**src/rtl/nibble_add_seq_pkg.sv**
```systemverilog
// Shared constants for the nibble-serial adder.
//   NIBBLE_W : width of one nibble processed per cycle
//   state_t  : controller states IDLE / RUN / DONE
package nibble_add_seq_pkg;

    localparam int unsigned NIBBLE_W = 4;

    typedef enum logic [1:0] {
        IDLE = 2'd0,
        RUN  = 2'd1,
        DONE = 2'd2
    } state_t;

endpackage

```
**src/rtl/nibble_add_seq_adder4.sv**
```systemverilog
// adder4 -- 4-bit nibble adder with carry in.
// Ports:
//   a, b     : nibble operands
//   cin      : carry in
//   sum      : 4-bit sum
//   overflow : carry out of bit 3
//   zero     : sum == 0
module adder4
    import nibble_add_seq_pkg::*;
(
    input  logic [NIBBLE_W-1:0] a,
    input  logic [NIBBLE_W-1:0] b,
    input  logic                cin,
    output logic [NIBBLE_W-1:0] sum,
    output logic                overflow,
    output logic                zero
);

    assign {overflow, sum} = {1'b0, a} + {1'b0, b} + {{NIBBLE_W{1'b0}}, cin};
    assign zero            = (sum == '0);

endmodule

```
**src/rtl/nibble_add_seq.sv**
```systemverilog
// nibble_add_seq -- W-bit unsigned adder that processes one nibble per clock.
// Ports:
//   clk      : rising-edge clock
//   rst      : synchronous active-high reset
//   start    : begin an addition (honoured in IDLE or DONE only)
//   a, b     : W-bit operands, latched on the accepting edge
//   cin      : carry into nibble 0, latched on the accepting edge
//   busy     : high while nibbles are being processed
//   done     : one-cycle pulse marking a valid result
//   y        : sum (valid from done until the next accepting edge)
//   overflow : unsigned carry out of bit W-1
//   zero     : y == 0 for the completed result
module nibble_add_seq
    import nibble_add_seq_pkg::*;
#(
    parameter int unsigned NIBBLES = 4
) (
    input  logic                         clk,
    input  logic                         rst,
    input  logic                         start,
    input  logic [NIBBLE_W*NIBBLES-1:0]  a,
    input  logic [NIBBLE_W*NIBBLES-1:0]  b,
    input  logic                         cin,
    output logic                         busy,
    output logic                         done,
    output logic [NIBBLE_W*NIBBLES-1:0]  y,
    output logic                         overflow,
    output logic                         zero
);

    localparam int unsigned W    = NIBBLE_W * NIBBLES;
    localparam int unsigned CW   = (NIBBLES > 1) ? $clog2(NIBBLES) : 1;
    localparam logic [CW-1:0] LAST = CW'(NIBBLES - 1);

    state_t              r_state;
    state_t              w_state_next;
    logic                w_accept;
    logic                w_step;
    logic                w_last;

    logic [W-1:0]        r_a;
    logic [W-1:0]        r_b;
    logic                r_carry;
    logic [CW-1:0]       r_cnt;
    logic [W-1:0]        r_y;
    logic                r_overflow;
    logic                r_zero;

    logic [NIBBLE_W-1:0] w_a_nib;
    logic [NIBBLE_W-1:0] w_b_nib;
    logic [NIBBLE_W-1:0] w_nib_sum;
    logic                w_nib_cout;
    logic                w_unused_nib_zero;
    logic [W-1:0]        w_y_next;

    // ---------------- controller ----------------
    always_ff @(posedge clk) begin
        if (rst) begin
            r_state <= IDLE;
        end else begin
            r_state <= w_state_next;
        end
    end

    always_comb begin
        w_state_next = r_state;
        w_accept     = 1'b0;
        w_step       = 1'b0;
        w_last       = 1'b0;
        case (r_state)
            IDLE: begin
                if (start) begin
                    w_accept     = 1'b1;
                    w_state_next = RUN;
                end
            end
            RUN: begin
                w_step = 1'b1;
                if (r_cnt == LAST) begin
                    w_last       = 1'b1;
                    w_state_next = DONE;
                end
            end
            DONE: begin
                if (start) begin
                    w_accept     = 1'b1;
                    w_state_next = RUN;
                end else begin
                    w_state_next = IDLE;
                end
            end
            default: w_state_next = IDLE;
        endcase
    end

    // ---------------- nibble datapath ----------------
    always_comb begin
        w_a_nib = '0;
        w_b_nib = '0;
        for (int unsigned i = 0; i < NIBBLES; i++) begin
            if (r_cnt == i[CW-1:0]) begin
                w_a_nib = r_a[i*NIBBLE_W +: NIBBLE_W];
                w_b_nib = r_b[i*NIBBLE_W +: NIBBLE_W];
            end
        end
    end

    adder4 u_adder4 (
        .a        (w_a_nib),
        .b        (w_b_nib),
        .cin      (r_carry),
        .sum      (w_nib_sum),
        .overflow (w_nib_cout),
        .zero     (w_unused_nib_zero)
    );

    // Result with the current nibble merged in; lets the zero flag see the
    // final nibble in the same cycle it is written.
    always_comb begin
        w_y_next = r_y;
        for (int unsigned i = 0; i < NIBBLES; i++) begin
            if (r_cnt == i[CW-1:0]) begin
                w_y_next[i*NIBBLE_W +: NIBBLE_W] = w_nib_sum;
            end
        end
    end

    always_ff @(posedge clk) begin
        if (rst) begin
            r_a        <= '0;
            r_b        <= '0;
            r_carry    <= 1'b0;
            r_cnt      <= '0;
            r_y        <= '0;
            r_overflow <= 1'b0;
            r_zero     <= 1'b0;
        end else if (w_accept) begin
            r_a     <= a;
            r_b     <= b;
            r_carry <= cin;
            r_cnt   <= '0;
        end else if (w_step) begin
            r_y     <= w_y_next;
            r_carry <= w_nib_cout;
            if (w_last) begin
                r_cnt      <= '0;
                r_overflow <= w_nib_cout;
                r_zero     <= (w_y_next == '0);
            end else begin
                r_cnt <= r_cnt + 1'b1;
            end
        end
    end

    assign busy     = (r_state == RUN);
    assign done     = (r_state == DONE);
    assign y        = r_y;
    assign overflow = r_overflow;
    assign zero     = r_zero;

endmodule
```
**config.mk**
```make
export PLATFORM = ihp-sg13g2
export DESIGN_NAME = nibble_add_seq
export DESIGN_NICKNAME = d
export VERILOG_FILES = /design/src/rtl/nibble_add_seq_pkg.sv /design/src/rtl/nibble_add_seq_adder4.sv /design/src/rtl/nibble_add_seq.sv
export SDC_FILE = /design/constraint.sdc
export NUM_CORES = 1
export LEC_CHECK = 0
export BUFFER_PORTS_ARGS = -buffer_cell sg13g2_buf_2
export CAP_MARGIN = 20
export CORE_MARGIN = 20
export CORE_UTILIZATION = 56
export DETAILED_ROUTE_END_ITERATION = 7
export GPL_ROUTABILITY_DRIVEN = 0
export PLACE_DENSITY = 0.94
export SLEW_MARGIN = 20
export SYNTH_ARGS = -nofsm -noshare
export SYNTH_HDL_FRONTEND = slang
export SYNTH_HIERARCHICAL = 1
export SYNTH_SLANG_ARGS = --single-unit
```
**constraint.sdc**
```tcl
create_clock -name clk -period 2 [get_ports clk]
set_input_delay 0.5 -clock clk [delete_from_list [all_inputs] [get_ports clk]]
set_output_delay 0.5 -clock clk [all_outputs]
set_load 0.01 [all_outputs]
```
==> results.py, run 1 <==
metrics = {
    "grt": {
        "grt-ovfl-total": 0,
        "grt_start_max_net_pins": 9,
        "grt_pass1_wl_microns": 15250,
        "antenna_found_initial": 0,
        "grt_pass1_vias": 2399,
        "track_usage": 0.07531,
    },
    "timing": {
        "layout_setup_ws_ps": 160.6,
        "finClkSkew_ps": 5.241,
        "setup-violations-final": 0,
        "final.setup.tns_ps": 0,
        "period_share": 0.9197,
        "slew_headroom": 0.8386,
        "worst_pin_slew_ps": 404.6,
        "hold_viol_final": 0,
        "rsz0062_at_grt": "false",
        "drv_fanout": 0,
        "max_freq_mhz": 543.6,
        "fin_crit_ps": 1839,
        "slew_viol_final": 0,
    },
    "cts": {
        "clock_latency_ps": 230,
        "clkTransAtPathRegs_ps": 50,
        "clock_path_buffers": 2,
        "cts_hold_buf": 0,
        "numCtsBuffers": 9,
        "cts_tree": "done",
        "htree_levels": 3,
        "ctsResizeCount": 0,
        "cts_setup_buffers": 0,
        "clock-sinks": 55,
        "clockRootBuffer": "buf_4",
    },
    "floorplanning": {
        "die_h_microns": 135.6,
        "core_region_area_sq_um": 8622,
        "taps": 0,
        "io-pin-count": 56,
        "rows": 24,
        "dieArea_sq_um": 18400,
        "start_util": 0.5941,
        "die_w_microns": 135.6,
    },
    "power": {
        "peakVddDrop_v": 0.004166,
        "p_clk_frac": 0.177,
        "intPower_mw": 1.816,
        "pwr-share-comb": 0.110,
        "p_switching_uw": 379.8,
        "seq_power_share": 0.713,
        "leakagePower_nw": 186.9,
        "sw_frac_of_total": 0.1730,
        "power_density_nw_per_um2": 353.8,
    },
    "finish": {
        "final_net_count": 468,
        "insertedDiodeCount": 0,
        "ff_latch_area_sq_um": 2694,
        "drive_above_1_share": 0.1671,
        "fillCellCount": 376,
        "area_delta_synth_final_pct": 21.15,
        "multiInputGateArea_sq_um": 2226,
        "stdcell_count": 431,
    },
    "critical_path": {
        "criticalPathCategory": "reg -> reg",
        "worstRegToRegCells": 11,
        "startpoint_type": "register",
        "worst_path_max_delay_cell": "mux4_1",
        "critPathBufInv": 2,
        "arrival_ps": 1960,
        "max_stage_delay_ps": 290,
        "path_cells": "buf_8 -> mux4_1 -> nor2_1 -> or3_1 -> a21o_1 -> xnor2_1 -> buf_1 -> nor2_1 -> a22oi_1 -> a221oi_1 -> a21o_1",
        "cp.depth": 11,
        "end_kind": "register",
        "crit_family": "compound AO/OA/AOI/OAI gates",
        "worst-path-max-fanout": 8,
        "required_ps": 2120,
    },
    "run_status": {
        "status": "completed",
    },
    "drt": {
        "route.layer.metal2.wl_microns": 5399,
        "viasPerCell": 5.564,
        "routed_wl_microns": 9744,
        "drt_iter0_drc": 137,
        "ant_nets": 0,
        "wire_per_inst_microns": 22.61,
        "wl_metal3_microns": 3961,
        "vias": 2398,
        "drt_pass1_iterations": 4,
        "drc_errors": 0,
        "routed-wl-metal4_microns": 383,
    },
    "worst_hold_path": {
        "hold-path-cell-count": 2,
        "hold_class": "reg -> reg",
    },
    "placement": {
        "hpwl_microns": 8082,
        "dp_cells": 421,
        "io_buffers": 55,
        "post-place-ws_ps": 213.4,
    },
    "logic_synthesis": {
        "netlist_area_sq_um": 5122,
        "synth_area_per_cell_sq_um": 17.02,
        "syn_inst": 301,
        "yosys_warnings": 4,
    },
    "run": {
        "cap_violations": 0,
    },
}
[through the flow]
| stage | power [mW] | area, sq um | utilization | hold WS [ps] |
|---|---|---|---|---|
| 5_1_grt | 2.264 | 6205 | 0.7197 | 315.6 |
| 6_report | 2.196 | 6205 | 0.7197 | 298.4 |
| 3_5_place_dp | 1.822 | 6069 | 0.7039 | 289.8 |
| 3_3_place_gp | 1.812 | 6069 | 0.7039 | 289.5 |
| 2_1_floorplan | 1.743 | 5514 | - | 277.2 |
| 4_1_cts | 2.201 | 6205 | 0.7197 | 302.8 |
[registers in the layout, summed over array words and instances (netlist names)]
signal    flops
r_b          16
r_a          16
zero          1
overflow      1
r_cnt         2
r_state       2
r_carry       1
y            16
[cell type report]
cell class / instances / share of cell area
Sequential cell: 55 / 0.4342
Multi-Input combinational cell: 224 / 0.3588
Timing Repair Buffer: 86 / 0.1199
Tie cell: 55 / 0.06433
Clock buffer: 9 / 0.02105
Clock inverter: 1 / 0.0008772
Inverter: 1 / 0.0008772
[routing by layer]
metal	vias to the layer above	GRT usage	part of all wire
Metal1	1278	-	-
Metal2	1059	0.2075	0.55
Metal3	61	0.1064	0.41
Metal4	0	0	0.039
Metal5	-	0	0
[worst register-to-register path, delay by kind of cell, from the launching register on]
family | cells | stage delay (ps)
AOI/OAI and AO/OA | 4 | 510
xor gates and xnor gates | 1 | 90
buffers and inverters | 2 | 250
DFF | 1 | 260
muxes | 1 | 290
and+or+nand+nor | 3 | 320
[placed cells by master (no fill, tap or decap)]
cell type,n
nand2_1,94
buf_2,57
dfrbpq_1,55
tiehi,55
a21oi_1,49
buf_1,28
nor2_1,17
buf_4,9
mux4_1,8
nor2b_1,7
xnor2_1,6
nand3_1,5
a22oi_1,5
and2_1,4
xor2_1,4
or3_1,4
mux2_1,4
nor3_1,3
nor2b_2,2
nor4_1,2
a221oi_1,2
inv_1,2
a21o_1,2
nor2_2,1
nand2b_1,1
mux2_2,1
nand4_1,1
buf_8,1
o21ai_1,1
a21oi_2,1
[power groups by stage]
stage	sequential, mW	combinational, mW	clock, mW
2_1_floorplan	1.58	0.167	0
3_3_place_gp	1.58	0.228	0
3_5_place_dp	1.59	0.236	0
4_1_cts	1.56	0.237	0.399
5_1_grt	1.57	0.263	0.434
6_report	1.57	0.242	0.389
[final timing paths]
check                     endpoint  slack [ps]                  start
max              zero$_SDFFE_PP0P_         160  r_cnt[0]$_SDFFE_PP0P_
min          overflow$_SDFFE_PP0P_         300  overflow$_SDFFE_PP0P_
max reg2reg      zero$_SDFFE_PP0P_         160  r_cnt[0]$_SDFFE_PP0P_
min reg2reg  overflow$_SDFFE_PP0P_         300  overflow$_SDFFE_PP0P_
Power figures use the tool's default switching activity.
==> run 2, diff against run 1 <==
==> constraint.sdc (replaced) <==
create_clock -name clk -period 2 [get_ports clk]
set_input_delay 0.1 -clock clk [delete_from_list [all_inputs] [get_ports clk]]
set_output_delay 0.1 -clock clk [all_outputs]
set_load 0.01 [all_outputs]
==> run 2 against run 1 <==
  * Critical path depth unchanged
  * Critical endpoint unchanged
  * Via count grew 2.9%
  * Flip-flop and latch count is the same
  * Core utilization rose by 0.21 points
  * Power rose by 0.49%
==> results.py, run 2 (same netlist as run 1, synthesis figures left out) <==
metrics = {
    "run_status": {
        "status": "completed",
    },
    "worst_hold_path": {
        "hold_class": "in -> reg",
        "min_from": "a[6]",
        "hold-path-cell-count": 3,
        "hold_path_end": "r_a[6]$_SDFFE_PP0P_",
    },
    "timing": {
        "drv_fanout": 0,
        "whs_ps": 26.85,
        "hold_viol_final": 0,
        "worst_pin_slew_ps": 361.2,
        "setup-violations-final": 0,
        "period_share": 0.9195,
        "max_freq_mhz": 543.8,
        "finClkSkew_ps": 7.007,
        "slew_headroom": 0.8559,
        "fin_crit_ps": 1839,
        "final.setup.tns_ps": 0,
        "slew_viol_final": 0,
        "rsz0062_at_grt": "false",
    },
    "grt": {
        "track_usage": 0.08004,
        "grt_pass1_vias": 2424,
        "grt_pass1_wl_microns": 15980,
        "grt-ovfl-total": 0,
        "antenna_found_initial": 0,
        "grt_start_max_net_pins": 9,
    },
    "critical_path": {
        "arrival_ps": 1970,
        "path_cells": "buf_8 -> buf_1 -> mux4_1 -> a22oi_1 -> a21o_1 -> xnor2_1 -> buf_1 -> nor2_1 -> a22oi_1 -> a221oi_1 -> a21o_1",
        "critPathBufInv": 3,
        "crit_start": "r_cnt[0]$_SDFFE_PP0P_",
        "end_kind": "register",
        "r2r-end": "zero$_SDFFE_PP0P_",
        "rrSetupSlack_ps": 160,
        "worst-path-max-fanout": 8,
        "r2r_start": "r_cnt[0]$_SDFFE_PP0P_",
        "startpoint_type": "register",
        "crit_family": "compound AO/OA/AOI/OAI gates",
        "required_ps": 2130,
        "cp.depth": 11,
        "worstRegToRegCells": 11,
        "criticalPathCategory": "reg -> reg",
        "max_stage_delay_ps": 300,
        "worst_path_max_delay_cell": "mux4_1",
    },
    "floorplanning": {
        "core_region_area_sq_um": 8622,
        "taps": 0,
        "dieArea_sq_um": 18400,
        "start_util": 0.5941,
        "io-pin-count": 56,
        "die_h_microns": 135.6,
        "rows": 24,
        "die_w_microns": 135.6,
    },
    "drt": {
        "drc_errors": 0,
        "wl_metal3_microns": 3923,
        "drt_iter0_drc": 132,
        "drt_pass1_iterations": 4,
        "ant_nets": 0,
        "route.layer.metal2.wl_microns": 5574,
        "viasPerCell": 5.737,
        "vias": 2467,
        "routed-wl-metal4_microns": 653,
        "routed_wl_microns": 10160,
        "wire_per_inst_microns": 23.63,
    },
    "cts": {
        "htree_levels": 3,
        "clockRootBuffer": "buf_4",
        "clkTransAtPathRegs_ps": 50,
        "cts_tree": "done",
        "clock-sinks": 55,
        "numCtsBuffers": 9,
        "clock_latency_ps": 240,
        "cts_setup_buffers": 0,
        "clock_path_buffers": 2,
    },
    "placement": {
        "placed_cell_area_sq_um": 6037,
        "hpwl_microns": 8390,
        "dp_cells": 417,
        "io_buffers": 55,
    },
    "finish": {
        "final_common_cell": "nand2_1",
        "final_cell_mix": "nand2_1, buf_2, tiehi",
        "stdcell_count": 430,
        "final_net_count": 467,
        "final_area_sq_um": 6223,
        "drive_above_1_share": 0.1651,
        "area_delta_synth_final_pct": 21.50,
        "insertedDiodeCount": 0,
    },
    "power": {
        "finalPower_mw": 2.206,
        "power_density_nw_per_um2": 354.5,
        "peakVddDrop_v": 0.002459,
        "leakagePower_nw": 182.1,
    },
    "run": {
        "cap_violations": 0,
    },
}
-- run 2: timing repair --
action / CTS / global route
hold buffers: 0 / 3
endpoints found under the hold margin: 0 / 3
resized for setup: 0 / 1
endpoints found under the setup margin: 0 / 1
-- run 2: per-stage QoR --
step / worst slack, ps / utilization
3_3_place_gp: 275.9 / 0.7001
6_report: 161.0 / 0.7218
4_1_cts: 106.7 / 0.7159
3_5_place_dp: 116.0 / 0.7001
2_1_floorplan: 208.5 / -
5_1_grt: 36.78 / 0.7218
-- run 2: worst max path at each step --
stage / endpoint
3_3_place_gp: zero$_SDFFE_PP0P_
4_1_cts: zero$_SDFFE_PP0P_
2_1_floorplan: zero$_SDFFE_PP0P_
5_1_grt: zero$_SDFFE_PP0P_
6_report: zero$_SDFFE_PP0P_
3_5_place_dp: zero$_SDFFE_PP0P_
-- run 2: power breakdown --
group	switching (mW)	internal, mW	total, mW
sequential	0.0240	1.54	1.57
clock	0.227	0.167	0.395
combinational	0.138	0.107	0.245
-- run 2: worst register-to-register path, stage by stage, from the launching register on --
cell	delay (ps)
dfrbpq_2	240
buf_8	110
buf_1	130
mux4_1	300
a22oi_1	100
a21o_1	150
xnor2_1	100
buf_1	130
nor2_1	70
a22oi_1	60
a221oi_1	180
a21o_1	140
-- run 2: cell type report --
cell class,instances,area [sq um]
Timing Repair Buffer,85,760.2
Clock buffer,9,130.6
Tie cell,55,399.2
Sequential cell,55,2696
Multi-Input combinational cell,224,2226
Inverter,1,5.443
Fill cell,385,2399
Clock inverter,1,5.443
-- run 2: per-layer routing --
metal | track usage | share of wire
Metal2 | 0.2216 | 0.55
Metal3 | 0.1092 | 0.39
Metal4 | 0.004166 | 0.064
Metal5 | 0 | 0.00079
==> run 3, diff against run 2 <==
- ABC_AREA: default -> 1
- PLACE_DENSITY: 0.94 -> 0.93
==> run 3 against run 2 <==
  * Flip-flop and latch count unchanged
  * First-iteration DRC count increased by 41%
  * Synthesized cell count increased by 20%
  * Combinational power up 29%
  * Via count rose by 14%
  * Sequential power grew 3%
  * Clock skew decreased by 2.5 ps
  * Setup slack lost 61 ps
  * Routed wire length increased by 3.9%
  * Critical endpoint unchanged
  * Largest cell class unchanged
  * Largest power group unchanged
==> results.py, run 3 <==
metrics = {
    "critical_path": {
        "critPathBufInv": 2,
        "max_stage_delay_ps": 230,
        "end_kind": "register",
        "crit_family": "simple AND/OR/NAND/NOR gates",
        "r2r-end": "zero$_SDFFE_PP0P_",
        "criticalPathCategory": "reg -> reg",
        "worst-path-max-fanout": 6,
        "rrSetupSlack_ps": 100,
        "worstRegToRegCells": 18,
        "r2r_start": "r_cnt[1]$_SDFFE_PP0P_",
        "startpoint_type": "register",
        "arrival_ps": 2020,
        "required_ps": 2120,
        "path_cells": "inv_2 -> nor2_1 -> buf_2 -> a22oi_1 -> nand2_1 -> xor2_1 -> nand2_2 -> nand2_2 -> nand2_2 -> nand3_1 -> nand2_2 -> nand3_1 -> nand2_1 -> nor2_1 -> nand2_1 -> nor2_1 -> nand2_1 -> a21oi_2",
        "worst_path_max_delay_cell": "dfrbpq_2",
        "cp.depth": 18,
    },
    "floorplanning": {
        "core_region_area_sq_um": 8753,
        "io-pin-count": 56,
        "die_h_microns": 136.9,
        "die_w_microns": 136.9,
        "rows": 24,
        "taps": 0,
        "start_util": 0.6005,
        "dieArea_sq_um": 18740,
    },
    "power": {
        "sw_frac_of_total": 0.1967,
        "finalPower_mw": 2.319,
        "seq_power_share": 0.695,
        "p_switching_uw": 456.1,
        "power_density_nw_per_um2": 362.4,
        "p_clk_frac": 0.169,
        "intPower_mw": 1.862,
        "peakVddDrop_v": 0.003912,
        "leakagePower_nw": 181.8,
        "pwr-share-comb": 0.137,
    },
    "drt": {
        "vias": 2819,
        "wire_per_inst_microns": 21.02,
        "ant_nets": 0,
        "drt_iter0_drc": 186,
        "drc_errors": 0,
        "routed_wl_microns": 10550,
        "drt_pass1_iterations": 4,
        "viasPerCell": 5.616,
    },
    "finish": {
        "multiInputGateArea_sq_um": 2014,
        "fillCellCount": 406,
        "final_net_count": 539,
        "drive_above_1_share": 0.1833,
        "ff_latch_area_sq_um": 2698,
        "final_cell_mix": "buf_2, inv_1, tiehi",
        "stdcell_count": 502,
        "area_delta_synth_final_pct": 21.71,
        "insertedDiodeCount": 0,
        "final_common_cell": "buf_2",
    },
    "placement": {
        "dp_cells": 482,
        "io_buffers": 55,
        "hpwl_microns": 8528,
    },
    "timing": {
        "hold_viol_final": 0,
        "slew_headroom": 0.9074,
        "setup-violations-final": 0,
        "fin_crit_ps": 1900,
        "period_share": 0.9498,
        "slew_viol_final": 0,
        "final.setup.tns_ps": 0,
        "max_freq_mhz": 526.4,
        "finClkSkew_ps": 4.464,
        "worst_pin_slew_ps": 232.2,
        "drv_fanout": 0,
    },
    "cts": {
        "clock_path_buffers": 2,
        "numCtsBuffers": 9,
        "cts_tree": "done",
        "clock_latency_ps": 240,
        "clkTransAtPathRegs_ps": 50,
        "htree_levels": 3,
        "clock-sinks": 55,
        "cts_hold_buf": 0,
        "clockRootBuffer": "buf_4",
    },
    "grt": {
        "grt_pass1_wl_microns": 16340,
        "track_usage": 0.07599,
        "antenna_found_initial": 0,
        "grt_pass1_vias": 2667,
        "grt_start_max_net_pins": 9,
        "grt-ovfl-total": 0,
    },
    "worst_hold_path": {
        "hold-path-cell-count": 2,
        "hold_path_end": "zero$_SDFFE_PP0P_",
        "hold_class": "in -> reg",
        "min_from": "rst",
    },
    "run": {
        "cap_violations": 0,
    },
    "logic_synthesis": {
        "yosys_warnings": 4,
        "synth_area_per_cell_sq_um": 14.56,
        "netlist_area_sq_um": 5256,
        "syn_inst": 361,
    },
    "run_status": {
        "status": "completed",
    },
}
## run 3: cell count changes in the layout (fill, tap and decap cells not counted), sizes merged, moves of 8 or more
cell and delta:
o21ai +50, buf +15, a22oi +9, mux4 -8
inv +59, nor2 +8, nand2 -38
## run 3: power groups by stage
stage	Combinational (mW)	Clock [mW]	Sequential, mW
finish	0.317	0.392	1.61
global route	0.353	0.442	1.61
CTS	0.306	0.401	1.61
detailed placement	0.303	0	1.63
global placement	0.290	0	1.63
floorplan	0.209	0	1.62
## run 3: worst max path at each step
stage,endpoint,slack [ps],start
floorplan,zero$_SDFFE_PP0P_,400,r_cnt[1]$_SDFFE_PP0P_
global placement,zero$_SDFFE_PP0P_,260,r_cnt[1]$_SDFFE_PP0P_
detailed placement,zero$_SDFFE_PP0P_,60,r_cnt[1]$_SDFFE_PP0P_
CTS,zero$_SDFFE_PP0P_,20,r_cnt[1]$_SDFFE_PP0P_
global route,zero$_SDFFE_PP0P_,-30,r_cnt[1]$_SDFFE_PP0P_
finish,zero$_SDFFE_PP0P_,100,r_cnt[1]$_SDFFE_PP0P_
## run 3: stage by stage
stage	utilization	cell area, sq um	worst slack (ps)	hold WS [ps]
after floorplan	-	5648	399.1	149.9
after CTS	0.7212	6312	15.72	18.56
after global routing	0.7309	6398	-29.34	6.537
after detailed placement	0.7056	6176	55.29	274.1
final	0.7309	6398	100.4	30.57
after global placement	0.7056	6176	261.8	277.8
## run 3: per-layer routing
metal,wire length [microns],vias to the layer above,part of all wire,track usage
Metal1,-,1439,-,-
Metal2,5707,1262,0.54,0.2087
Metal3,4180,118,0.40,0.1074
Metal4,666,0,0.063,0.0009833
Metal5,0,-,0,0
## run 3: cell type report
cell class                      instances  share of cell area
Timing Repair Buffer                   97              0.1265
Clock inverter                          1           0.0008508
Tie cell                               55             0.06239
Multi-Input combinational cell        225              0.3148
Clock buffer                            9             0.02042
Inverter                               60             0.05332
Sequential cell                        55              0.4217
## run 3: repair_timing
item | 4_1_cts | 5_1_grt
endpoints found under the setup margin | 0 | 1
hold endpoints to repair | 0 | 0
gates resized for setup | 0 | 5
setup buffers | 0 | 10
